`src/rtl/demux_8_32bit_regbank.sv`:
```
// 1-to-8 write demultiplexer with storage: decodes wa into eight WIDTH-bit
// registers and tracks per-entry valid bits plus an accepted-write counter.

module demux_8_32bit_regbank_entry #(
   parameter int WIDTH = 32
) (
   input  logic             clk,
   input  logic             reset,
   input  logic             load,
   input  logic [WIDTH-1:0] wd,
   output logic [WIDTH-1:0] q
);
   logic [WIDTH-1:0] d;

   // hold-vs-load 2:1 mux in front of the flops
   assign d = load ? wd : q;

   always_ff @(posedge clk or posedge reset) begin
      if (reset) q <= '0;
      else       q <= d;
   end
endmodule

module demux_8_32bit_regbank_inc8 (
   input  logic [7:0] a,
   output logic [7:0] y
);
   logic [7:0] c;

   assign c[0] = 1'b1;
   for (genvar i = 0; i < 8; i++) begin : g_bit
      assign y[i] = a[i] ^ c[i];
      if (i < 7) begin : g_carry
         assign c[i+1] = a[i] & c[i];
      end
   end
endmodule

module demux_8_32bit_regbank #(
   parameter int WIDTH    = 32,
   parameter int ZERO_REG = 1
) (
   input  logic             clk,
   input  logic             reset,
   input  logic             we,
   input  logic [2:0]       wa,
   input  logic [WIDTH-1:0] wd,
   input  logic             clr,
   output logic [WIDTH-1:0] q0,
   output logic [WIDTH-1:0] q1,
   output logic [WIDTH-1:0] q2,
   output logic [WIDTH-1:0] q3,
   output logic [WIDTH-1:0] q4,
   output logic [WIDTH-1:0] q5,
   output logic [WIDTH-1:0] q6,
   output logic [WIDTH-1:0] q7,
   output logic [7:0]       vld,
   output logic [7:0]       wr_cnt,
   output logic             wr_hit
);
   localparam logic ZR = (ZERO_REG != 0);

   logic [2:0]            wa_n;
   logic [7:0]            sel;
   logic [7:0]            load;
   logic                  accept;
   logic [7:0][WIDTH-1:0] q_arr;
   logic [7:0]            vld_d;
   logic [7:0]            cnt_base;
   logic [7:0]            cnt_inc;
   logic [7:0]            cnt_d;

   assign wa_n = ~wa;

   // AND/NOT decoder: each term picks wa or ~wa per address bit
   for (genvar i = 0; i < 8; i++) begin : g_dec
      localparam logic [2:0] IDX = 3'(i);
      assign sel[i] = (IDX[2] ? wa[2] : wa_n[2]) &
                      (IDX[1] ? wa[1] : wa_n[1]) &
                      (IDX[0] ? wa[0] : wa_n[0]);
      if (i == 0) begin : g_ld0
         assign load[i] = we & sel[i] & ~ZR;
      end else begin : g_ldn
         assign load[i] = we & sel[i];
      end
   end

   assign accept = |load;

   for (genvar i = 0; i < 8; i++) begin : g_ent
      if (i == 0 && ZERO_REG != 0) begin : g_zero
         assign q_arr[i] = '0;
      end else begin : g_reg
         demux_8_32bit_regbank_entry #(.WIDTH(WIDTH)) u_ent (
            .clk   (clk),
            .reset (reset),
            .load  (load[i]),
            .wd    (wd),
            .q     (q_arr[i])
         );
      end
   end

   assign q0 = q_arr[0];
   assign q1 = q_arr[1];
   assign q2 = q_arr[2];
   assign q3 = q_arr[3];
   assign q4 = q_arr[4];
   assign q5 = q_arr[5];
   assign q6 = q_arr[6];
   assign q7 = q_arr[7];

   // clr wipes history first, so a colliding write leaves only its own bit / a count of 1
   assign vld_d    = (vld & {8{~clr}}) | load;
   assign cnt_base = wr_cnt & {8{~clr}};

   demux_8_32bit_regbank_inc8 u_inc (
      .a (cnt_base),
      .y (cnt_inc)
   );

   assign cnt_d = accept ? cnt_inc : cnt_base;

   always_ff @(posedge clk or posedge reset) begin
      if (reset) begin
         vld    <= 8'h00;
         wr_cnt <= 8'h00;
         wr_hit <= 1'b0;
      end else begin
         vld    <= vld_d;
         wr_cnt <= cnt_d;
         wr_hit <= accept;
      end
   end
endmodule

```
`config.mk`:
```
export PLATFORM = ihp-sg13g2
export DESIGN_NAME = demux_8_32bit_regbank
export DESIGN_NICKNAME = d
export VERILOG_FILES = /design/src/rtl/demux_8_32bit_regbank.sv
export SDC_FILE = /design/constraint.sdc
export NUM_CORES = 1
export LEC_CHECK = 0
export BUFFER_PORTS_ARGS = -buffer_cell sg13g2_buf_1
export CAP_MARGIN = 25
export CORE_MARGIN = 22
export CORE_UTILIZATION = 57
export CTS_BUF_LIST = sg13g2_buf_4
export CTS_CLUSTER_DIAMETER = 150
export DETAILED_ROUTE_END_ITERATION = 8
export PLACE_DENSITY_LB_ADDON = 0.05
export SYNTH_ARGS = -nofsm -noshare
export SYNTH_HDL_FRONTEND = slang
export SYNTH_SLANG_ARGS = --single-unit
```
`constraint.sdc`:
```
create_clock -name clk -period 13.6 [get_ports clk]
set_input_delay 0.68 -clock clk [delete_from_list [all_inputs] [get_ports clk]]
set_output_delay 0.68 -clock clk [all_outputs]
set_load 0.01 [all_outputs]
```
### Yosys cells after proc, flatten, opt, wreduce, memory -nomap -nowiden

Index checks and enable logic that the tools add are counted.

| operators by class | value |
|---|---|
| bitwise operators | 37 |
| reductions and logical operators | 1 |
| multiplexer cells | 1 |

Operators with widths:

| operator | number |
|---|---|
| $and A1 B1 Y1 | 24 |
| $and A8 B8 Y8 | 2 |
| $mux W8 | 1 |
| $or A8 B8 Y8 | 1 |
| $reduce_or A7 Y1 | 1 |
| $xor A1 B1 Y1 | 7 |
| $not A3 Y3 | 1 |
| $not A1 Y1 | 2 |

| word-level totals | value |
|---|---|
| word-level logic and storage cells | 49 |
| register bits after elaboration | 241 |
| bits of input ports | 39 |
| output and inout port bits | 273 |

### Logic depth before layout (Yosys ltp)

Gate-level depths: netlist of the first run.

| logic depth | value |
|---|---|
| word-level depth | 10 |
| gate-level depth with buffers | 6 |
| gate-level depth less buffers | 4 |

### Modules after synthesis

Synthesis of the first run repeated with hierarchy kept, for this count alone.

| unflattened totals | value |
|---|---|
| cell total of the unflattened synthesis | 596 |
| area, all modules | 18,107.7 µm² |

By module, submodules not included:

| module | area each (µm²) | cells each | times used | sequential area each (µm²) |
|---|---|---|---|---|
| demux_8_32bit_regbank_entry | 2,338.8 | 69 | 7 | 1,567.6 |
| demux_8_32bit_regbank | 1,569.5 | 99 | 1 | 832.8 |
| demux_8_32bit_regbank_inc8 | 166.9 | 14 | 1 | 0.0 |

### Worst setup path after synthesis of the first run

Ideal clock, no wire load.

| timing path | value |
|---|---|
| path type | input to register |
| start point | input port clr |
| end point | register wr_cnt[7] |
| library setup time | 125 ps |
| arrival | 1,337 ps |
| slack | 12,139 ps |
| required time | 13,475 ps |
| stages on the path | 5 |
| buffers on the path | 1 |
| cells stage by stage | buf_16 nand3b_1 or4_1 or3_1 a21oi_2 |

| between the ends | value |
|---|---|
| cells in the longest elaborated chain, start to end | 10 |

RTL lines:

| element | RTL line | RTL |
|---|---|---|
| start, declared | 48 | `input logic clr,` |
| $not A1 Y1 * | 115 | `assign cnt_base = wr_cnt & {8{~clr}};` |
| $and A8 B8 Y8 * | 115 |  |
| $and A1 B1 Y1 (6 in series) | 34 | `assign c[i+1] = a[i] & c[i];` |
| $xor A1 B1 Y1 | 32 | `assign y[i] = a[i] ^ c[i];` |
| $mux W8 * | 122 | `assign cnt_d = accept ? cnt_inc : cnt_base;` |
| named net cnt_d[7] | 71 | `logic [7:0] cnt_d;` |
| end signal, assigned | 131 | `wr_cnt <= cnt_d;` |
| end, declared | 58 | `output logic [7:0] wr_cnt,` |

The timed path passes the listed nets; every way through them passes the cells marked *.
A chain may end at the register's enable or synchronous reset.

### Final worst setup path of the first run

| timing path | value |
|---|---|
| start point | input port wa[2] |
| end point | register g_ent[5].g_reg.u_ent.q[0] |

| between the ends | value |
|---|---|
| cells in the longest elaborated chain, start to end | 3 |

RTL lines:

| element | RTL line | RTL |
|---|---|---|
| start, declared | 46 | `input logic [2:0] wa,` |
| $and A1 B1 Y1 | 78 | `assign sel[i] = (IDX[2] ? wa[2] : wa_n[2]) &` |
| $and A1 B1 Y1 | 79 | `(IDX[1] ? wa[1] : wa_n[1]) &` |
| $and A1 B1 Y1 | 84 | `assign load[i] = we & sel[i];` |
| end signal, assigned | 19 | `if (reset) q <= '0;` |
| end signal, assigned | 20 | `else q <= d;` |
| end, declared | 11 | `output logic [WIDTH-1:0] q` |

Every way passes these cells.

==> results of run 1 <==
[synthesized netlist by cell type, types with 2 or more instances]
cell type,n
buf_4,7
xnor2_1,3
nand3b_1,2
buf_8,8
nor3_2,2
inv_1,8
nand3_1,2
dfrbpq_1,241
nand2_1,5
or3_1,2
buf_2,12
nand4_1,2
nand2b_1,7
o21ai_1,5
nor2_1,5
mux2_1,226
buf_1,66
nor2b_1,6
[cells in the final DEF (no fill, tap or decap), types with 6 or more instances in the layout]
master    instances
dfrbpq_1        241
buf_4            41
inv_1             9
mux2_1          226
nor2b_1           6
buf_1           350
tielo            32
nand2b_1          7
[flip-flops by register name (all words and copies together), names as in the netlist]
register,cells
g_ent.g_reg.u_ent.q,224
vld,8
wr_cnt,8
wr_hit,1
[per-layer routing]
| metal | global-route usage, % | wire, µm | part of all wire [%] |
|---|---|---|---|
| Metal5 | 0 | 0 | 0 |
| Metal4 | 0.502 | 870 | 2.3 |
| Metal3 | 17.4 | 18200 | 48 |
| Metal2 | 24.4 | 19200 | 50 |
[area by class of cell]
class	instances	area (µm²)	area share [%]
Sequential cell	241	11800	59.5
Multi-Input combinational cell	275	4600	23.2
Tie cell	32	232	1.17
Timing Repair Buffer	350	2540	12.8
Inverter	9	50.8	0.256
Clock buffer	41	595	3.00
Clock inverter	2	23.6	0.119
[power by group through the flow]
| stage | sequential (mW) | clock, mW | combinational (mW) |
|---|---|---|---|
| 6_report | 1.19 | 0.264 | 0.240 |
| 5_1_grt | 1.20 | 0.290 | 0.262 |
| 4_1_cts | 1.19 | 0.266 | 0.244 |
| 3_5_place_dp | 1.20 | 0 | 0.245 |
| 3_3_place_gp | 1.20 | 0 | 0.238 |
| 2_1_floorplan | 1.23 | 0 | 0.0984 |
[per-stage QoR]
stage	util (%)	cell area (µm²)
final	65.5	19900
after global routing	65.5	19900
after CTS	65.5	19900
after detailed placement	63.5	19200
after global placement	63.5	19200
after floorplan	-	17600
[worst paths after layout]
check | startpoint | end | cells after the start
worst min-delay path | vld[0] | vld[0] | 1
min in group asynchronous | reset | g_ent[6].g_reg.u_ent.q[19] | 2
worst min register to register | vld[0] | vld[0] | 1
worst max register to register | wr_cnt[0] | wr_cnt[7] | 4
worst max-delay path | wa[2] | g_ent[5].g_reg.u_ent.q[0] | 6
max in group asynchronous | reset | wr_cnt[3] | 7
[kinds of logic (layout without fill, tap and decap cells)]
family	count (synthesis)	after routing	share of synthesized area (%)
flip-flops	241	241	67.9
multiplexers	226	226	23.6
buffers and inverters	103	402	5.60
AND/OR/NAND/NOR	38	38	2.14
AO/OA/AOI/OAI	7	7	0.417
XOR/XNOR	4	4	0.334
other	1	32	0.0417
[worst max-delay path, delay by kind of cell]
family,cells,cell delay [ps]
simple gates,2,610
buf+inv,3,680
mux,1,210
==> flow_summary.ini, run 1 <==
[timing]
final.min_clock_period_ps = 1930
tightest_slew_ps = 657
timing.final.ws_setup_ps = 11670
drv_fanout = 0
rsz0062_at_grt = no
max_slew_margin_pct = 73.8
final.period_utilization_pct = 14.2
finalHoldViolCount = 0
slew_violations = 0
tns_ps = 0
fmax_mhz = 518
hold_slack_ps = 288
skew_ps = 2.48
setup_violations = 0

[clock_tree]
clkTransAtPathRegs_ps = 50
cts_sinks = 241
cts_tree = done
insertion_delay_ps = 360
cts_resized = 0
post-cts-setup-buffers = 0
cts_hold_buffers = 0
numCtsBuffers = 40
htree_levels = 3
root_buffer = buf_4
clockBufferDepth = 3

[critical_path]
max_stage_delay_ps = 460
cp_max_fo = 8
worst_ep_arrival_time_ps = 2180
cp.required_ps = 13850
crit_path_frequent_cell = buf_1
path_class = in2reg
cp_slowest_cell = nor2b_1
r2r_slack_ps = 12630
worstPathCellList = buf_1 > nor2b_1 > nor2b_1 > buf_1 > buf_1 > mux2_1
cp-end-kind = flop
worstSetupStartpointType = primary input

[floorplan]
start_util_pct = 57.4
die_y_um = 219
die_x_um = 219
io_pins = 312
nWellTaps = 0
rows = 46
die-area_um2 = 47800
coreArea_um2 = 30300

[global_routing]
grt_usage_pct = 10.4
grt-ovfl-total = 0
grt_pass1_vias = 6576
grt_max_degree = 9
grt_pass1_wl_um = 55100
antenna_found_initial = 0

[placement]
dp.cells = 907
port_buffers = 279
gp_congestion = 0.622
place_hpwl_um = 30900
pre_cts_slack_ps = 11290

[pwr]
internal-power_mw = 1.36
p_comb_share_pct = 14.2
swShare_pct = 19.5
power.switching_mw = 0.331
p_total_mw = 1.69
seqPwrFrac_pct = 70.2
power_density_nw_per_um2 = 85.3
pwr-share-clk_pct = 15.6
vdd_ir_drop_max_mv = 0.679
leakagePower_nw = 781

[final_layout]
diodes = 0
drive_above_1_share_pct = 4.95
filler_cell_count = 1367
syn_to_final_growth_pct = 14.1
layout.nets = 988
final_cells = 950

[drt]
drc = 0
ant_nets = 0
wirelength_um = 38300
vias_per_cell = 6.08
vias = 5780
post_drt_wl_per_cell_um = 40.3
dr.pass1.iters = 4
drtIter0Drc = 194

[yosys]
synth.distinct_cells = 29
yosys.area.top_type_share_pct = 67.9
synth_top_flop_cell = dfrbpq_1
synth_top_area_cell = dfrbpq_1
yosys_warnings = 1
ys_seq_area_share_pct = 67.9
syn_avg_cell_area_um2 = 28.1
syn_area_um2 = 17400
synth.area.top_cells = dfrbpq_1 68%, mux2_1 24%, buf_1 2.8%, buf_8 1.1%, buf_2 0.63%
ys_ff_latch = 241
postSynthCellCount = 620

[run]
maxCapViolations = 0

[outcome]
status = finished clean

[hold_path]
hold_class = reg2reg
Note: power is estimated with default switching activity, not from simulation.
==> run 2, diff against run 1 <==
--- a/config.mk
+++ b/config.mk
@@ -8,7 +8,7 @@
 export BUFFER_PORTS_ARGS = -buffer_cell sg13g2_buf_1
 export CAP_MARGIN = 25
 export CORE_MARGIN = 22
-export CORE_UTILIZATION = 57
+export CORE_UTILIZATION = 48
 export CTS_BUF_LIST = sg13g2_buf_4
 export CTS_CLUSTER_DIAMETER = 150
 export DETAILED_ROUTE_END_ITERATION = 8
==> constraint.sdc (replaced) <==
create_clock -name clk -period 1.6 [get_ports clk]
set_input_delay 0.08 -clock clk [delete_from_list [all_inputs] [get_ports clk]]
set_output_delay 0.08 -clock clk [all_outputs]
set_load 0.01 [all_outputs]
==> run 2 against run 1 <==
  * Flip-flop and latch count is the same
  * Non-clock buffer count up 49
  * Final cell count rose by 5.2%
  * Critical path type unchanged
  * Largest cell class unchanged
  * Largest power group unchanged
==> flow_summary.ini, run 2 (synthesis gave the netlist of run 1 again) <==
[timing]
finalHoldViolCount = 0
final.min_clock_period_ps = 1310
slew_violations = 0
rsz0062_at_grt = no
setup_violations = 0
tns_ps = 0
tightest_slew_ps = 552
drv_fanout = 0
max_slew_margin_pct = 78.0
final.period_utilization_pct = 82.1
fmax_mhz = 761
skew_ps = 8.50

[global_routing]
grt_max_degree = 9
grt-ovfl-total = 0
grt_usage_pct = 9.42
antenna_found_initial = 0
grt_pass1_vias = 6558
grt_pass1_wl_um = 56800

[floorplan]
start_util_pct = 48.4
die-area_um2 = 54900
die_x_um = 234
nWellTaps = 0
rows = 50
coreArea_um2 = 35900
io_pins = 312
die_y_um = 234

[clock_tree]
numCtsBuffers = 40
root_buffer = buf_4
insertion_delay_ps = 370
cts_resized = 0
clkTransAtPathRegs_ps = 50
post-cts-setup-buffers = 0
clockBufferDepth = 3
cts_sinks = 241
cts_tree = done
htree_levels = 3

[placement]
place_hpwl_um = 31500
gp_congestion = 0.591
port_buffers = 279

[critical_path]
worstSetupStartpointType = primary input
worstPathCellList = dlygate4sd3_1 > buf_1 > nand4_1 > buf_4 > buf_1 > mux2_1
cp-end-kind = flop
worstReg2RegStart = wr_cnt[0]
crit_path_frequent_cell = buf_1
max_stage_delay_ps = 480
cp.required_ps = 1850
worst_ep_arrival_time_ps = 1570
critPathLaunch = we
cp_max_fo = 6
cp_slowest_cell = nand4_1
path_class = in2reg

[final_layout]
regArea_um2 = 11800
largest_reg_flops = 224
final_cell_mix = 343 x buf_1, 241 x dfrbpq_1, 226 x mux2_1
largest-register = g_ent.g_reg.u_ent.q
final_common_cell = buf_1
diodes = 0
filler_cell_count = 1787
drive_above_1_share_pct = 7.31
multi_input_area_um2 = 4600
syn_to_final_growth_pct = 18.6
top_regs = g_ent.g_reg.u_ent.q (224), vld (8), wr_cnt (8)
layout.nets = 1037

[drt]
wirelength_um = 39500
dr_wl_metal3_um = 18600
dr.pass1.iters = 4
drt-metal2-wl_um = 20500
ant_nets = 0
drc = 0
drtIter0Drc = 303
vias = 5901
vias_per_cell = 5.91
route.metal4.wl_um = 380
post_drt_wl_per_cell_um = 39.6

[pwr]
power_density_nw_per_um2 = 701
vdd_ir_drop_max_mv = 6.30
p_total_mw = 14.5
leakagePower_nw = 1100

[outcome]
status = finished clean

[hold_path]
hold_class = in2reg
min-delay-start = wd[17]

[run]
maxCapViolations = 0
-- run 2: cell count changes in the layout (fill, tap and decap cells not counted), sizes merged --
| cell | previous run | this run |
|---|---|---|
| dlygate4sd3 | 0 | 31 |
| buf | 391 | 409 |
-- run 2: what timing repair did --
item	CTS	global route
hold buffers	26	5
hold endpoints to repair	133	20
endpoints found under the setup margin	0	0
-- run 2: routing by layer --
metal	GRT usage [%]	part of all wire [%]	vias up
Metal1	-	-	3013
Metal2	22.9	52	2844
Metal3	15.5	47	44
Metal4	0	0.96	0
Metal5	0	0	-
-- run 2: path summary, 6_finish.rpt --
path	endpoint	slack (ps)	cells past startpoint
setup / recovery	g_ent[7].g_reg.u_ent.q[26]	290	6
hold / removal	g_ent[2].g_reg.u_ent.q[17]	30	2
setup reg to reg	wr_cnt[7]	600	4
hold reg to reg	vld[0]	280	1
max in group asynchronous	g_ent[2].g_reg.u_ent.q[24]	1040	5
min in group asynchronous	g_ent[4].g_reg.u_ent.q[9]	110	3
-- run 2: power by group --
part           switching (mW)  total [mW]  internal, mW
Sequential              0.483        10.1          9.63
Clock                    1.30        2.26         0.962
Combinational            1.05        2.08          1.04
Total                    2.83        14.5          11.6
-- run 2: layout make-up --
type | instances | share of cell area [%]
flip-flops and latches | 241 | 57.2
repair buffers | 399 | 16.0
clock buffers | 41 | 2.89
multi-input cells | 275 | 22.3
tie cells | 32 | 1.13
inverters | 9 | 0.273
clock inverters | 2 | 0.114
-- run 2: worst max-delay path, delay by kind of cell --
family / cells / cell delay [ps]
mux: 1 / 160
buf+inv: 4 / 840
simple gates: 1 / 480
-- run 2: per-stage QoR --
step           cell area, µm²  instances  setup slack (ps)  hold WS (ps)  utilization (%)
6_report                20600        999               286          30.8             57.4
5_1_grt                 20600        999               267         0.347             57.4
4_1_cts                 20500        994               309          1.27             57.2
3_5_place_dp            19500        925               258           261             54.3
3_3_place_gp            19500        925               288           253             54.3
2_1_floorplan           17600        651               251           212                -
==> run 3, diff against run 2 <==
==> constraint.sdc (replaced) <==
create_clock -name clk -period 1.12 [get_ports clk]
set_input_delay 0.056 -clock clk [delete_from_list [all_inputs] [get_ports clk]]
set_output_delay 0.056 -clock clk [all_outputs]
set_load 0.01 [all_outputs]
==> run 3 against run 2 <==
  * Hold slack worse by 6.1 ps
  * Sequential share of layout area down 1.1 points
  * Register-to-register slack worse by 470 ps
  * Power up 43%
  * Combinational power up 44%
  * Clock-buffer cell count unchanged
  * Worst setup slack worse by 170 ps
  * Clock power up 43%
  * Non-clock buffer count up 8
  * Routed wire length down 0.86%
  * Via count down 1.2%
==> flow_summary.ini, run 3 (synthesis gave the netlist of run 1 again) <==
[global_routing]
antenna_found_initial = 0
grt_pass1_wl_um = 56900
grt-ovfl-total = 0
use_metal4_pct = 0.0160
busiest_layer = Metal2
grt_util_metal3_pct = 15.9
grt_usage_pct = 9.36
metal2_usage_pct = 22.2
grt_pass1_vias = 6722
grt_max_degree = 9

[drt]
vias_per_cell = 5.79
drc = 0
ant_nets = 0
drtIter0Drc = 280
post_drt_wl_per_cell_um = 38.9
dr.pass1.iters = 4
vias = 5831
wirelength_um = 39200

[timing]
fmax_mhz = 999
finalHoldViolCount = 0
tns_ps = 0
setup_violations = 0
rsz0062_at_grt = no
skew_ps = 4.22
tightest_slew_ps = 262
final.period_utilization_pct = 89.4
timing.final.ws_setup_ps = 119
max_slew_margin_pct = 89.5
final.min_clock_period_ps = 1000
hold_slack_ps = 24.7
slew_violations = 0
drv_fanout = 0

[final_layout]
diodes = 0
postLayoutCellArea_um2 = 21000
largest_reg_flops = 224
final_cells = 1007
final_cell_mix = 319 x buf_1, 241 x dfrbpq_1, 226 x mux2_1
layout.nets = 1045
syn_to_final_growth_pct = 20.9
post-route-util_pct = 58.5
top_regs = g_ent.g_reg.u_ent.q (224), vld (8), wr_cnt (8)
drive_above_1_share_pct = 10.0
largest-register = g_ent.g_reg.u_ent.q
final_common_cell = buf_1

[placement]
dpl_cell_area_um2 = 19800
port_buffers = 279
dp.cells = 929
place_hpwl_um = 31200
gp_congestion = 0.600
pre_cts_slack_ps = 29.0

[hold_path]
hold_class = in2reg

[clock_tree]
cts_sinks = 241
cts_resized = 0
clockBufferDepth = 3
htree_levels = 3
root_buffer = buf_4
insertion_delay_ps = 380
numCtsBuffers = 40
clkTransAtPathRegs_ps = 60
post-cts-setup-buffers = 0
cts_hold_buffers = 35
cts_tree = done

[floorplan]
coreArea_um2 = 35900
nWellTaps = 0
start_util_pct = 48.4
io_pins = 312
die_y_um = 234
rows = 50
die-area_um2 = 54900
die_x_um = 234

[critical_path]
path_class = in2reg
worstSetupStartpointType = primary input
cp.required_ps = 1360
worstPathCellList = dlygate4sd3_1 > buf_1 > nand2_1 > or3_1 > buf_1 > mux2_1
crit_path_frequent_cell = buf_1
critPathBufInv = 3
max_stage_delay_ps = 340
cp-end-kind = flop
worst_ep_arrival_time_ps = 1240
cp_max_fo = 7
cp_top_family = buffers and inverters
cp_slowest_cell = dlygate4sd3_1

[pwr]
p_total_mw = 20.7
power.switching_mw = 4.04
swShare_pct = 19.5
p_comb_share_pct = 14.5
internal-power_mw = 16.7
pwr-share-clk_pct = 15.6
seqPwrFrac_pct = 69.9
leakagePower_nw = 1090
vdd_ir_drop_max_mv = 11.7
power_density_nw_per_um2 = 984

[outcome]
status = finished clean

[run]
maxCapViolations = 0
[run 3: changes by cell type in the layout (fill, tap and decap cells not counted), sizes merged]
cell,previous run,this run
buf,409,413
dlygate4sd3,31,35
[run 3: per-layer routing]
layer	vias to the layer above	wire [µm]
Metal4	0	251
Metal2	2778	20200
Metal1	3020	-
Metal5	-	0
Metal3	33	18800
[run 3: worst paths after layout]
check	slack, ps	end	start	cells past startpoint
worst max-delay path	120	g_ent[1].g_reg.u_ent.q[9]	we	6
worst min-delay path	20	wr_hit	wa[1]	3
worst max register to register	130	wr_cnt[7]	wr_cnt[0]	4
worst min register to register	290	vld[0]	vld[0]	1
max in group asynchronous	290	g_ent[4].g_reg.u_ent.q[4]	reset	6
min in group asynchronous	330	g_ent[3].g_reg.u_ent.q[29]	reset	3
[run 3: layout make-up]
| class | count | area, µm² |
|---|---|---|
| inverter | 9 | 63.5 |
| multi-input combinational | 275 | 4600 |
| clock buffer | 41 | 595 |
| sequential | 241 | 11800 |
| clock inverter | 2 | 23.6 |
| fill | 1726 | 14900 |
| tie | 32 | 232 |
| timing repair buffer | 407 | 3700 |
[run 3: tightest hold or removal path, cell delays in order]
cell and delay (ps):
buf_1 90, nor3_2 80, nor2_1 90
[run 3: power groups by stage]
| stage | clock, mW | sequential, mW | combinational (mW) |
|---|---|---|---|
| final | 3.23 | 14.5 | 3.00 |
| after global routing | 3.57 | 14.6 | 3.28 |
| after CTS | 3.26 | 14.5 | 3.06 |
| after detailed placement | 0 | 14.6 | 2.98 |
| after global placement | 0 | 14.6 | 2.93 |
| after floorplan | 0 | 14.7 | 1.20 |
